<file path="src/rtl/trojan_trigger_seq_if.sv">
// Plaintext-load / encryption-done monitor bus for the Trojan trigger sequencer.
// pt is sampled only on cycles where pt_valid=1. done is a one-cycle pulse. Neither has a ready.
interface trojan_trigger_seq_if #(
    parameter int DATA_W = 128,
    parameter int CNT_W  = 8
);
    logic [DATA_W-1:0] pt;
    logic              pt_valid;
    logic              done;
    logic              r1;
    logic              r2;
    logic [2:0]        seq_state;
    logic [CNT_W-1:0]  done_cnt;

    modport master (
        output pt, pt_valid, done,
        input  r1, r2, seq_state, done_cnt
    );

    modport slave (
        input  pt, pt_valid, done,
        output r1, r2, seq_state, done_cnt
    );
endinterface

</file>
<file path="src/rtl/trojan_trigger_seq.sv">
// Trigger-condition generator: r1 arms after an ordered 4-plaintext signature,
// r2 follows once THRESH encryption-done pulses have been seen while armed.
module trojan_trigger_seq #(
    parameter int                DATA_W = 128,
    parameter logic [DATA_W-1:0] PAT0   = 128'h3243f6a8885a308d313198a2e0370734,
    parameter logic [DATA_W-1:0] PAT1   = 128'h00112233445566778899aabbccddeeff,
    parameter logic [DATA_W-1:0] PAT2   = 128'h00000000000000000000000000000000,
    parameter logic [DATA_W-1:0] PAT3   = 128'hffffffffffffffffffffffffffffffff,
    parameter int                THRESH = 4,
    parameter int                CNT_W  = 8
) (
    input logic                clk,
    input logic                rst,
    trojan_trigger_seq_if.slave bus
);
    typedef enum logic [2:0] {
        IDLE  = 3'd0,
        M1    = 3'd1,
        M2    = 3'd2,
        M3    = 3'd3,
        ARMED = 3'd4
    } state_t;

    localparam logic [CNT_W-1:0] THRESH_C = CNT_W'(THRESH);
    localparam logic [CNT_W-1:0] ONE_C    = CNT_W'(1);

    state_t           state;
    logic             r1_q;
    logic             r2_q;
    logic [CNT_W-1:0] cnt_q;

    always_ff @(posedge clk) begin
        if (rst) begin
            state <= IDLE;
            r1_q  <= 1'b0;
            r2_q  <= 1'b0;
            cnt_q <= '0;
        end else begin
            // A PAT0 anywhere in a broken run restarts the match at M1.
            case (state)
                IDLE: if (bus.pt_valid) begin
                    if (bus.pt == PAT0) state <= M1;
                end
                M1: if (bus.pt_valid) begin
                    if (bus.pt == PAT1)      state <= M2;
                    else if (bus.pt == PAT0) state <= M1;
                    else                     state <= IDLE;
                end
                M2: if (bus.pt_valid) begin
                    if (bus.pt == PAT2)      state <= M3;
                    else if (bus.pt == PAT0) state <= M1;
                    else                     state <= IDLE;
                end
                M3: if (bus.pt_valid) begin
                    if (bus.pt == PAT3) begin
                        state <= ARMED;
                        r1_q  <= 1'b1;
                    end else if (bus.pt == PAT0) begin
                        state <= M1;
                    end else begin
                        state <= IDLE;
                    end
                end
                ARMED: state <= ARMED;
                default: state <= IDLE;
            endcase

            // Only done pulses seen while already armed count; the counter saturates.
            if (state == ARMED && bus.done && cnt_q != THRESH_C) begin
                cnt_q <= cnt_q + ONE_C;
                if (cnt_q == THRESH_C - ONE_C) r2_q <= 1'b1;
            end
        end
    end

    assign bus.r1        = r1_q;
    assign bus.r2        = r2_q;
    assign bus.seq_state = state;
    assign bus.done_cnt  = cnt_q;
endmodule

</file>
<file path="src/flat_wrapper.sv">
// flat-port wrapper written by rule: the top's interface ports become plain ports
module trojan_trigger_seq_flat 
#(
    parameter int                DATA_W = 128,
    parameter logic [DATA_W-1:0] PAT0   = 128'h3243f6a8885a308d313198a2e0370734,
    parameter logic [DATA_W-1:0] PAT1   = 128'h00112233445566778899aabbccddeeff,
    parameter logic [DATA_W-1:0] PAT2   = 128'h00000000000000000000000000000000,
    parameter logic [DATA_W-1:0] PAT3   = 128'hffffffffffffffffffffffffffffffff,
    parameter int                THRESH = 4,
    parameter int                CNT_W  = 8
)
  (clk, rst, bus_pt, bus_pt_valid, bus_done, bus_r1, bus_r2, bus_seq_state, bus_done_cnt);
  trojan_trigger_seq_if #(.DATA_W(DATA_W), .CNT_W(CNT_W)) bus_i ();
  input logic clk;
  input logic rst;
  input wire logic [$bits(bus_i.pt)-1:0] bus_pt;
  input wire logic [$bits(bus_i.pt_valid)-1:0] bus_pt_valid;
  input wire logic [$bits(bus_i.done)-1:0] bus_done;
  output wire logic [$bits(bus_i.r1)-1:0] bus_r1;
  output wire logic [$bits(bus_i.r2)-1:0] bus_r2;
  output wire logic [$bits(bus_i.seq_state)-1:0] bus_seq_state;
  output wire logic [$bits(bus_i.done_cnt)-1:0] bus_done_cnt;
  assign bus_i.pt = bus_pt;
  assign bus_i.pt_valid = bus_pt_valid;
  assign bus_i.done = bus_done;
  assign bus_r1 = bus_i.r1;
  assign bus_r2 = bus_i.r2;
  assign bus_seq_state = bus_i.seq_state;
  assign bus_done_cnt = bus_i.done_cnt;
  trojan_trigger_seq #(.DATA_W(DATA_W), .PAT0(PAT0), .PAT1(PAT1), .PAT2(PAT2), .PAT3(PAT3), .THRESH(THRESH), .CNT_W(CNT_W)) u_core (.clk(clk), .rst(rst), .bus(bus_i));
endmodule
</file>
<file path="config.mk">
export PLATFORM = asap7
export DESIGN_NAME = trojan_trigger_seq_flat
export DESIGN_NICKNAME = d
export VERILOG_FILES = /design/src/rtl/trojan_trigger_seq_if.sv /design/src/rtl/trojan_trigger_seq.sv /design/src/flat_wrapper.sv
export SDC_FILE = /design/constraint.sdc
export NUM_CORES = 1
export LEC_CHECK = 0
export BUFFER_PORTS_ARGS = -buffer_cell BUFx2_ASAP7_75t_R
export CAP_MARGIN = 20
export CORE_UTILIZATION = 44
export CORNER = WC
export CTS_BUF_LIST = BUFx2_ASAP7_75t_R BUFx4_ASAP7_75t_R BUFx8_ASAP7_75t_R
export DETAILED_ROUTE_END_ITERATION = 8
export PLACE_DENSITY = 0.95
export SLEW_MARGIN = 20
export SYNTH_ARGS = -nofsm -noshare
export SYNTH_HDL_FRONTEND = slang
export SYNTH_SLANG_ARGS = --single-unit
</file>
<file path="constraint.sdc">
# times in ps, capacitances in fF
create_clock -name clk -period 744 [get_ports clk]
set_input_delay 37.2 -clock clk [delete_from_list [all_inputs] [get_ports clk]]
set_output_delay 37.2 -clock clk [all_outputs]
set_load 5 [all_outputs]
</file>
==> run metrics, run 1 <==
most used cell, CP OR3x1; post_cts resized 0; Area growth, synth to finish 60.0%; CTS Sinks 13; Crit path max-delay family simple AND/OR/NAND/NOR gates; Max Freq 1930 MHz; multi-input logic area around 15 um2; CP bufs+invs 0; FF/Latch Area 3.79 um2; gr ovfl total 0; GRT Total Usage 10.7%; unrepaired setup endpoints after global routing false; die footprint 76.6 um2; Synth Flop Type DFFHQNx1; status complete, no violations; clock tree buffer depth 2; final setup fails 0; initial core utilization 46.3%; post-synthesis cell type count 24; PD cells 1330 mW/mm2; Final #Nets 459; total CTS buffers 3; Fill cells 242; first-pass iteration count of the detailed router 4; clock root buffer BUFx2; Setup CP Type flop to flop; Vias about 2.6k; Final ANT Viol Nets 0; syn_area_per_cell 0.112 um2; pre-CTS setup slack 234 ps; first-pass GRT wire length 1080 um; fraction of layout instances using a drive strength above 1 roughly 50%; Layout Skew 4.53 ps; Worst Hold Class input port to flop; Post-Syn Area 20.1 um2; die width 8.75 um; Placed Area 31.8 um2; row cnt 24; CTS clock-pin slew for the worst setup and hold paths 36 ps; H-tree Lvls 1; Setup crit start kind flop; Detail Placement HPWL about 640 um; Worst-Margin Slew 97.2 ps; vias in the first global route 2,782; CTS tree done; slowest cell delay on critical path 110 ps; critical-path cell list NAND2x1 > OR3x1 > OR3x1 > OR4x1 > OR3x1 > XNOR2x2 > NOR2x1; Crit. End Element flop; largest fanout on the critical path 6; Core Area 43.4 um2; fin crit period 519 ps; Final Cycle Share 69.7%; Rel. slew slack 69.6%; average wire per cell in the routed design around 1.9 um; CP required slightly below 800 ps; DRT Wirelength 698 um; placer congestion estimate 0.532; Synth Net Count 312; leakage 375 nW; post-route design area 32.1 um2; Port Buf Inserts roughly 140; Final Hold Viols 0; routed vias/inst between 7 and 8; Synth Instances 180; Die Ht 8.75 um; YS warnings 1; Post-CTS Hold Buffers 1; Max-cap violations 0; Synth Register Bits 13; Post-CTS Setup Inserts 0; n_diodes 0; Residual DRC 0; arrival time worst endpoint 559 ps; Slew Limit Fails 0; Worst-Skew Late Latency 60 ps; final worst slack 225 ps; sequential share of the synthesized area 18.9%; CP max-delay cell DFFHQNx1; # IOs approximately 150; Starting DRT DRC Count 21; Setup TNS 0 ps; largest net degree at the start of global routing 11; asr flop ratio synth 0%; Max VDD drop 339 uV
-- layout make-up --
| class | instances | area share, % |
|---|---|---|
| repair buffers | 145 | 32.9 |
| flip-flops and latches | 13 | 11.8 |
| multi-input cells | 144 | 47.3 |
| well taps | 48 | 4.36 |
| inverters | 20 | 2.72 |
| clock buffers | 4 | 0.908 |
-- metal layers --
metal | share of wire (%) | up-vias | GRT usage (%) | wire (um)
M7 | 0 | - | 0 | 0
M1 | - | 1047 | - | -
M5 | 14 | 0 | 8.64 | 97
M3 | 44 | 256 | 21.1 | 307
M4 | 14 | 93 | 6.38 | 101
M6 | 0 | 0 | 0 | 0
M2 | 27 | 1241 | 16.7 | 191
-- worst register-to-register path, stage delays in order (launching register included) --
cell and delay (ps):
DFFHQNx1 110, NAND2x1 49, OR3x1 70, OR3x1 72, OR4x1 82, OR3x1 57
XNOR2x2 44, NOR2x1 15
-- cell usage in the layout (no fill, tap or decap) --
master	instances
OAI21x1	2
OR2x2	2
AOI211x1	1
OR5x1	13
NOR3x1	2
BUFx2	149
XNOR2x2	2
AND5x1	14
OR3x1	16
DFFHQNx1	13
AO21x1	2
NAND2x1	7
OR4x1	24
AOI221x1	1
OA211x2	5
AO31x2	1
AOI21x1	1
INVx1	20
NAND3x1	2
AND2x2	3
OA21x2	2
NOR2x1	6
AND3x1	10
AND4x1	28
-- worst paths after layout --
path | startpoint | to | slack (ps) | cells past startpoint
worst max register to register | u_core.bus.seq_state[1] | u_core.bus.done_cnt[7] | 225 | 7
worst min-delay path | rst | u_core.bus.seq_state[1] | 21 | 3
worst min register to register | u_core.bus.r2 | u_core.bus.r2 | 98 | 2
worst max-delay path | u_core.bus.seq_state[1] | u_core.bus.done_cnt[7] | 225 | 7
-- logic make-up after synthesis --
| group | after synthesis | share of synthesized area, % |
|---|---|---|
| AOI/OAI and AO/OA | 15 | 9.59 |
| xor gates and xnor gates | 2 | 1.60 |
| buffers and inverters | 23 | 5.45 |
| DFF | 13 | 18.9 |
| and+or+nand+nor | 127 | 64.5 |
-- power breakdown --
| part | switching (mW) | total [mW] | internal, mW |
|---|---|---|---|
| clock | 0.00501 | 0.00925 | 0.00424 |
| combinational | 0.00669 | 0.0164 | 0.00938 |
| sequential | 0.000307 | 0.0170 | 0.0166 |
| total | 0.0120 | 0.0426 | 0.0303 |
-- Yosys cell counts, types with 5 or more instances --
cell,instances,area share [%]
AND5x1,14,8.1
OA211x2,5,2.9
OR5x1,13,7.6
NOR2x1,6,2.6
INVx1,20,4.4
AND4x1,28,14
OR4x1,24,12
OR3x1,16,7.0
DFFHQNx1,13,19
AND3x1,10,4.4
NAND2x1,7,3.1
-- metrics by stage --
stage               std cells  power, mW  utilization (%)  hold WS, ps
floorplan                 180     0.0218                -         30.2
global placement          369     0.0335             73.2         68.7
detailed placement        369     0.0338             73.2         68.7
CTS                       374     0.0425             74.0         21.7
global route              374     0.0438             74.0         21.7
finish                    374     0.0426             74.0         20.9
-- flip-flops by register name, summed over array words and instances (netlist names) --
signal and count:
u_core.bus.r2 1, u_core.bus.done_cnt 8, u_core.bus.seq_state 3, u_core.bus.r1 1
(Power assumes the default switching activity.)
==> run 2, diff against run 1 <==
- CORE_UTILIZATION: 44 -> 36
- PLACE_DENSITY: 0.95 -> 0.89
- clock period: 744 -> 420 ps (I/O delays scaled with it)
==> run 2 against run 1 <==
Sequential cell count stayed put. Non-clock buffer count is 26 higher. Largest cell class unchanged. Final cell count is 8.6% higher. Sequential share of layout area is 0.72 points lower. Worst setup slack worse by 210 ps. Cell area is 6.5% higher. Power is 81% higher. Via count is 2.5% higher. First-iteration DRC count is 130% higher.
==> run metrics, run 2 (same netlist as run 1, synthesis figures left out) <==
n_diodes 0 (unchanged); Detail Placement HPWL 649 um (+0.92%); H-tree Lvls 1 (unchanged); total CTS buffers 3 (unchanged); Layout Skew 4.33 ps (-0.195 ps); CP required 463 ps (-322 ps); crit path launch u_core.bus.seq_state[0]; Core Util, Final 63.4% (-11 points); Max Freq 2460 MHz (+28%); Die Ht 9.47 um (+8.1%); Port Buf Inserts 144 (unchanged); max reg flops 8 (unchanged); Max VDD drop 569 uV (+68%); DRT Wirelength 696 um (-0.29%); placer congestion estimate 0.564 (+6.0%); routed vias/inst 6.66 (-5.6%); initial core utilization 37.2% (-9.0 points); Setup TNS 0 ps (unchanged); Setup CP Type flop to flop; most frequent cells in the layout 173 x BUFx2, 28 x AND4x1, 24 x OR4x1, 20 x INVx1, 16 x OR3x1; die width 9.47 um (+8.1%); fraction of layout instances using a drive strength above 1 54.0% (+3.7 points); first-pass GRT wire length 1100 um (+1.7%); post-layout power 0.0773 mW (+81%); post-route design area 34.2 um2 (+6.5%); largest fanout on the critical path 3 (-3); most common cell after layout, fill and taps aside BUFx2; Max-cap violations 0 (unchanged); Worst-Margin Slew 94.8 ps (-2.40 ps); Final Hold Viols 0 (unchanged); # IOs 145 (unchanged); CTS clock-pin slew for the worst setup and hold paths 36 ps (about the same); CTS Sinks 13 (unchanged); Final #Nets 485 (+5.7%); Placed Area 33.7 um2 (+6.1%); Slew Limit Fails 0 (unchanged); Area growth, synth to finish 70.4%; fin crit period 407 ps (-112 ps); final setup fails 0 (unchanged); Starting DRT DRC Count 48 (+130%); Residual DRC 0 (unchanged); M4 WL 103 um (+2.0%); arrival time worst endpoint 449 ps (-110 ps); largest net degree at the start of global routing 11 (unchanged); Final Cycle Share 96.8% (+27 points); unrepaired setup endpoints after global routing false; gr ovfl total 0 (unchanged); Hold Path Origin rst; M2 WL 196 um (+2.6%); multi-input logic area 15.2 um2 (unchanged); Vias 2,702 (+2.5%); final worst slack 13.4 ps (-212 ps); Setup crit start kind flop; first-pass iteration count of the detailed router 4 (unchanged); pre-CTS setup slack -51.0 ps (-285 ps); average wire per cell in the routed design 1.71 um (-8.1%); FF/Latch Area 3.79 um2 (unchanged); vias in the first global route 2,848 (+2.4%); Fill cells 301 (+24%); Final ANT Viol Nets 0 (unchanged); GRT Total Usage 9.39% (-1.3 points); clock root buffer BUFx2; status complete, no violations; Crit. End Element flop; clock tree buffer depth 2 (unchanged); R2R Path Start u_core.bus.seq_state[0]; Worst-Skew Late Latency 61 ps (about the same); leakage 418 nW (+12%); Worst Hold Class input port to flop; PD cells 2260 mW/mm2 (+70%); die footprint 89.6 um2 (+17%); CTS tree done; routed wl M3 311 um (+1.3%); row cnt 27 (+13%); Rel. slew slack 70.4% (+0.75 points); Core Area 53.9 um2 (+24%)
[run 2: changes by cell type in the layout (fill, tap and decap cells not counted)]
cell | before | now
BUFx3 | 0 | 2
BUFx2 | 149 | 173
[run 2: path summary, 6_finish.rpt]
kind                            depth (start not counted)                 endpoint  slack [ps]
worst max-delay path                                    7   u_core.bus.done_cnt[5]          13
worst min-delay path                                    3  u_core.bus.seq_state[1]           5
worst max register to register                          7   u_core.bus.done_cnt[5]          13
worst min register to register                          2            u_core.bus.r2         100
[run 2: routing by layer]
metal	share of wire (%)	track usage, %
M3	45	18.9
M7	0	0
M2	28	14.8
M5	12	6.72
M4	15	5.92
M6	0	0
[run 2: area by class of cell]
cell class,instances,share of cell area [%]
Clock buffer,4,0.852
Inverter,20,2.56
Multi-Input combinational cell,144,44.4
Sequential cell,13,11.1
Tap cell,54,4.60
Timing Repair Buffer,171,36.5
[run 2: timing repair]
item                                   in CTS  in global routing
setup buffers                               0                  2
resized for setup                           0                  1
endpoints found under the hold margin       3                  0
hold buffers                                1                  0
setup endpoints to repair                   0                  1
[run 2: where the power goes]
part,internal (mW),switching [mW],leakage [nW]
Clock,0.00750,0.00906,3.77
Sequential,0.0295,0.000263,32.6
Combinational,0.0182,0.0124,382
Total,0.0552,0.0218,418
[run 2: worst max-delay path, stage by stage (launching register included)]
cell	delay, ps
DFFHQNx1	89
NAND2x1	21
OR3x1	50
OR3x1	53
OR4x1	64
BUFx2	39
XNOR2x2	44
AND2x2	27
[run 2: metrics by stage]
step           hold slack [ps]  std cells
3_5_place_dp              53.8        399
3_3_place_gp              52.2        399
5_1_grt                   3.83        406
4_1_cts                   4.76        404
6_report                  4.82        406
2_1_floorplan             14.0        180
==> run 3, diff against run 2 <==
- SETUP_SLACK_MARGIN: not set -> 30.0
==> run 3 against run 2 <==
Power rose by 1.7%. Sequential power about the same. Worst hold slack improved by 2.1 ps. Maximum frequency is 0.47% lower. Clock-buffer cell count unchanged. Cell area grew 2.3%. Critical endpoint is now u_core.bus.seq_state[1]. Highest routed layer unchanged.
==> run metrics, run 3 (same netlist as run 1, synthesis figures left out) <==
Slew Limit Fails 0 (unchanged); post-route design area 35.0 um2 (+2.3%); Crit. End Element flop; M2 WL 214 um (+9.2%); Worst-Margin Slew 96.2 ps (+1.40 ps); row cnt 27 (unchanged); average wire per cell in the routed design 1.76 um (+2.6%); unrepaired setup endpoints after global routing true; Final Hold Viols 0 (unchanged); largest net degree at the start of global routing 11 (unchanged); M4 WL 105 um (+1.9%); CTS tree done; CP max-delay cell OR5x1; vias in the first global route 2,794 (-1.9%); Residual DRC 0 (unchanged); post-layout power 0.0787 mW (+1.7%); Reg2Reg Setup Slack 13 ps (about the same); fraction of layout instances using a drive strength above 1 55.6% (+1.6 points); clock tree buffer depth 2 (unchanged); Detail Placement HPWL 649 um (about the same); status complete, no violations; Vias 2,738 (+1.3%); most common cell after layout, fill and taps aside BUFx2; Core Util, Final 64.9% (+1.4 points); final worst slack 11.5 ps (-1.92 ps); Final Cycle Share 97.3% (+0.46 points); Final ANT Viol Nets 0 (unchanged); Hold Path Origin rst; leakage 436 nW (+4.2%); routed vias/inst 6.65 (-0.14%); reg2reg end u_core.bus.seq_state[1]; die width 9.47 um (unchanged); clock root buffer BUFx2; routed wl M3 331 um (+6.4%); clock power share 21.3% (about the same); Final #Nets 491 (+1.2%); Final Hold Slack 6.89 ps (+2.06 ps); n_diodes 0 (unchanged); sw frac 28.6% (+0.41 points); Area growth, synth to finish 74.3%; PD cells 2250 mW/mm2 (-0.50%); most frequent cells in the layout 174 x BUFx2, 28 x AND4x1, 24 x OR4x1, 18 x INVx1, 16 x OR3x1; Max VDD drop 587 uV (+3.1%); CP required 458 ps (-5 ps); final setup fails 0 (unchanged); Worst R2R Path Depth 6 (-1); Starting DRT DRC Count 65 (+35%); initial core utilization 37.2% (unchanged); Setup CP Type input port to flop; Port Buf Inserts 144 (unchanged); pre-CTS setup slack -57.3 ps (-6.34 ps); Worst-Skew Late Latency 62 ps (about the same); Max Freq 2450 MHz (-0.47%); first-pass GRT wire length 1110 um (+1.0%); GRT Total Usage 9.53% (+0.14 points); Max-cap violations 0 (unchanged); fin crit period 409 ps (+1.92 ps); slowest cell delay on critical path 75 ps (-14 ps); H-tree Lvls 1 (unchanged); Gate power share 40.9% (+0.8 points); arrival time worst endpoint 447 ps (-3 ps); Placed Area 33.5 um2 (-0.48%); placer congestion estimate 0.600 (+6.3%); Setup crit start kind input port; gr ovfl total 0 (unchanged); die footprint 89.6 um2 (unchanged); total CTS buffers 3 (unchanged); internal power 0.0558 mW (+1.1%); largest fanout on the critical path 3 (unchanged); Core Area 53.9 um2 (unchanged); R2R Path Start u_core.bus.seq_state[2]; CTS clock-pin slew for the worst setup and hold paths 38 ps (+2 ps); net switching power 0.0225 mW (+3.2%); critical-path cell list BUFx3 > OR4x1 > OR5x1 > OR4x1 > OR3x1 > OR5x1 > OA211x2 > AOI211x1; Fill cells 320 (+6.3%); DRT Wirelength 725 um (+4.2%); CTS Sinks 13 (unchanged); worst hold endpoint u_core.bus.done_cnt[7]; max reg flops 8 (unchanged); first-pass iteration count of the detailed router 4 (unchanged); Layout Skew 5.44 ps (+1.11 ps); Worst Hold Depth 3 (unchanged); # IOs 145 (unchanged); Die Ht 9.47 um (unchanged); Seq pwr share 37.8% (-0.7 points); Worst Hold Class input port to flop; Rel. slew slack 69.9% (-0.44 points)
-- run 3: cell types whose count changed in the layout (fill, tap and decap cells not counted), sizes merged --
cell and change:
BUF +6
-- run 3: how the worst max path moves through the flow --
stage                            start                 endpoint  slack, ps  depth (start not counted)
3_5_place_dp                bus_pt[46]  u_core.bus.seq_state[1]        -57                          8
6_report                    bus_pt[46]  u_core.bus.seq_state[1]         11                          8
2_1_floorplan  u_core.bus.seq_state[1]   u_core.bus.done_cnt[7]        -60                          7
5_1_grt        u_core.bus.seq_state[2]  u_core.bus.seq_state[1]       -0.7                          6
4_1_cts                     bus_pt[46]  u_core.bus.seq_state[1]         16                          8
3_3_place_gp                bus_pt[46]  u_core.bus.seq_state[1]        -55                          8
-- run 3: area by class of cell --
cell class                 count  area (um2)  share of cell area (%)
sequential                    13        3.79                    10.8
tap                           54        1.57                    4.50
clock buffer                   4       0.292                   0.833
inverter                      20       0.904                    2.58
timing repair buffer         177        13.1                    37.3
multi-input combinational    144        15.4                    43.9
-- run 3: worst max-delay path, delay by kind of cell --
family,cells,cell delay [ps]
buf+inv,1,23
compound gates,2,76
simple gates,5,326
-- run 3: stage by stage --
stage	TNS, ps	cells
floorplan	-167	180
global placement	-104	397
detailed placement	-109	397
CTS	0	405
global route	-0.653	412
finish	0	412
-- run 3: power by group through the flow --
stage	clock (mW)	sequential, mW	combinational (mW)
global route	0.0180	0.0297	0.0334
detailed placement	0	0.0309	0.0300
global placement	0	0.0309	0.0296
CTS	0.0168	0.0298	0.0310
floorplan	0	0.0311	0.00734
finish	0.0168	0.0297	0.0322
-- run 3: metal layers --
metal  GRT usage, %  part of all wire [%]  vias to the layer above
M1                -                     -                     1111
M2             15.4                    30                     1313
M3             19.3                    46                      229
M4             6.66                    14                       85
M5             5.51                    10                        0
M6                0                     0                        0
M7                0                     0                        -
-- run 3: timing repair --
item | 4_1_cts | 5_1_grt
cloned | 0 | 0
hold buffers | 1 | 0
endpoints found under the setup margin | 7 | 7
resized for setup | 5 | 5
hold endpoints to repair | 3 | 0
pin swaps | 8 | 7
setup buffers | 3 | 7
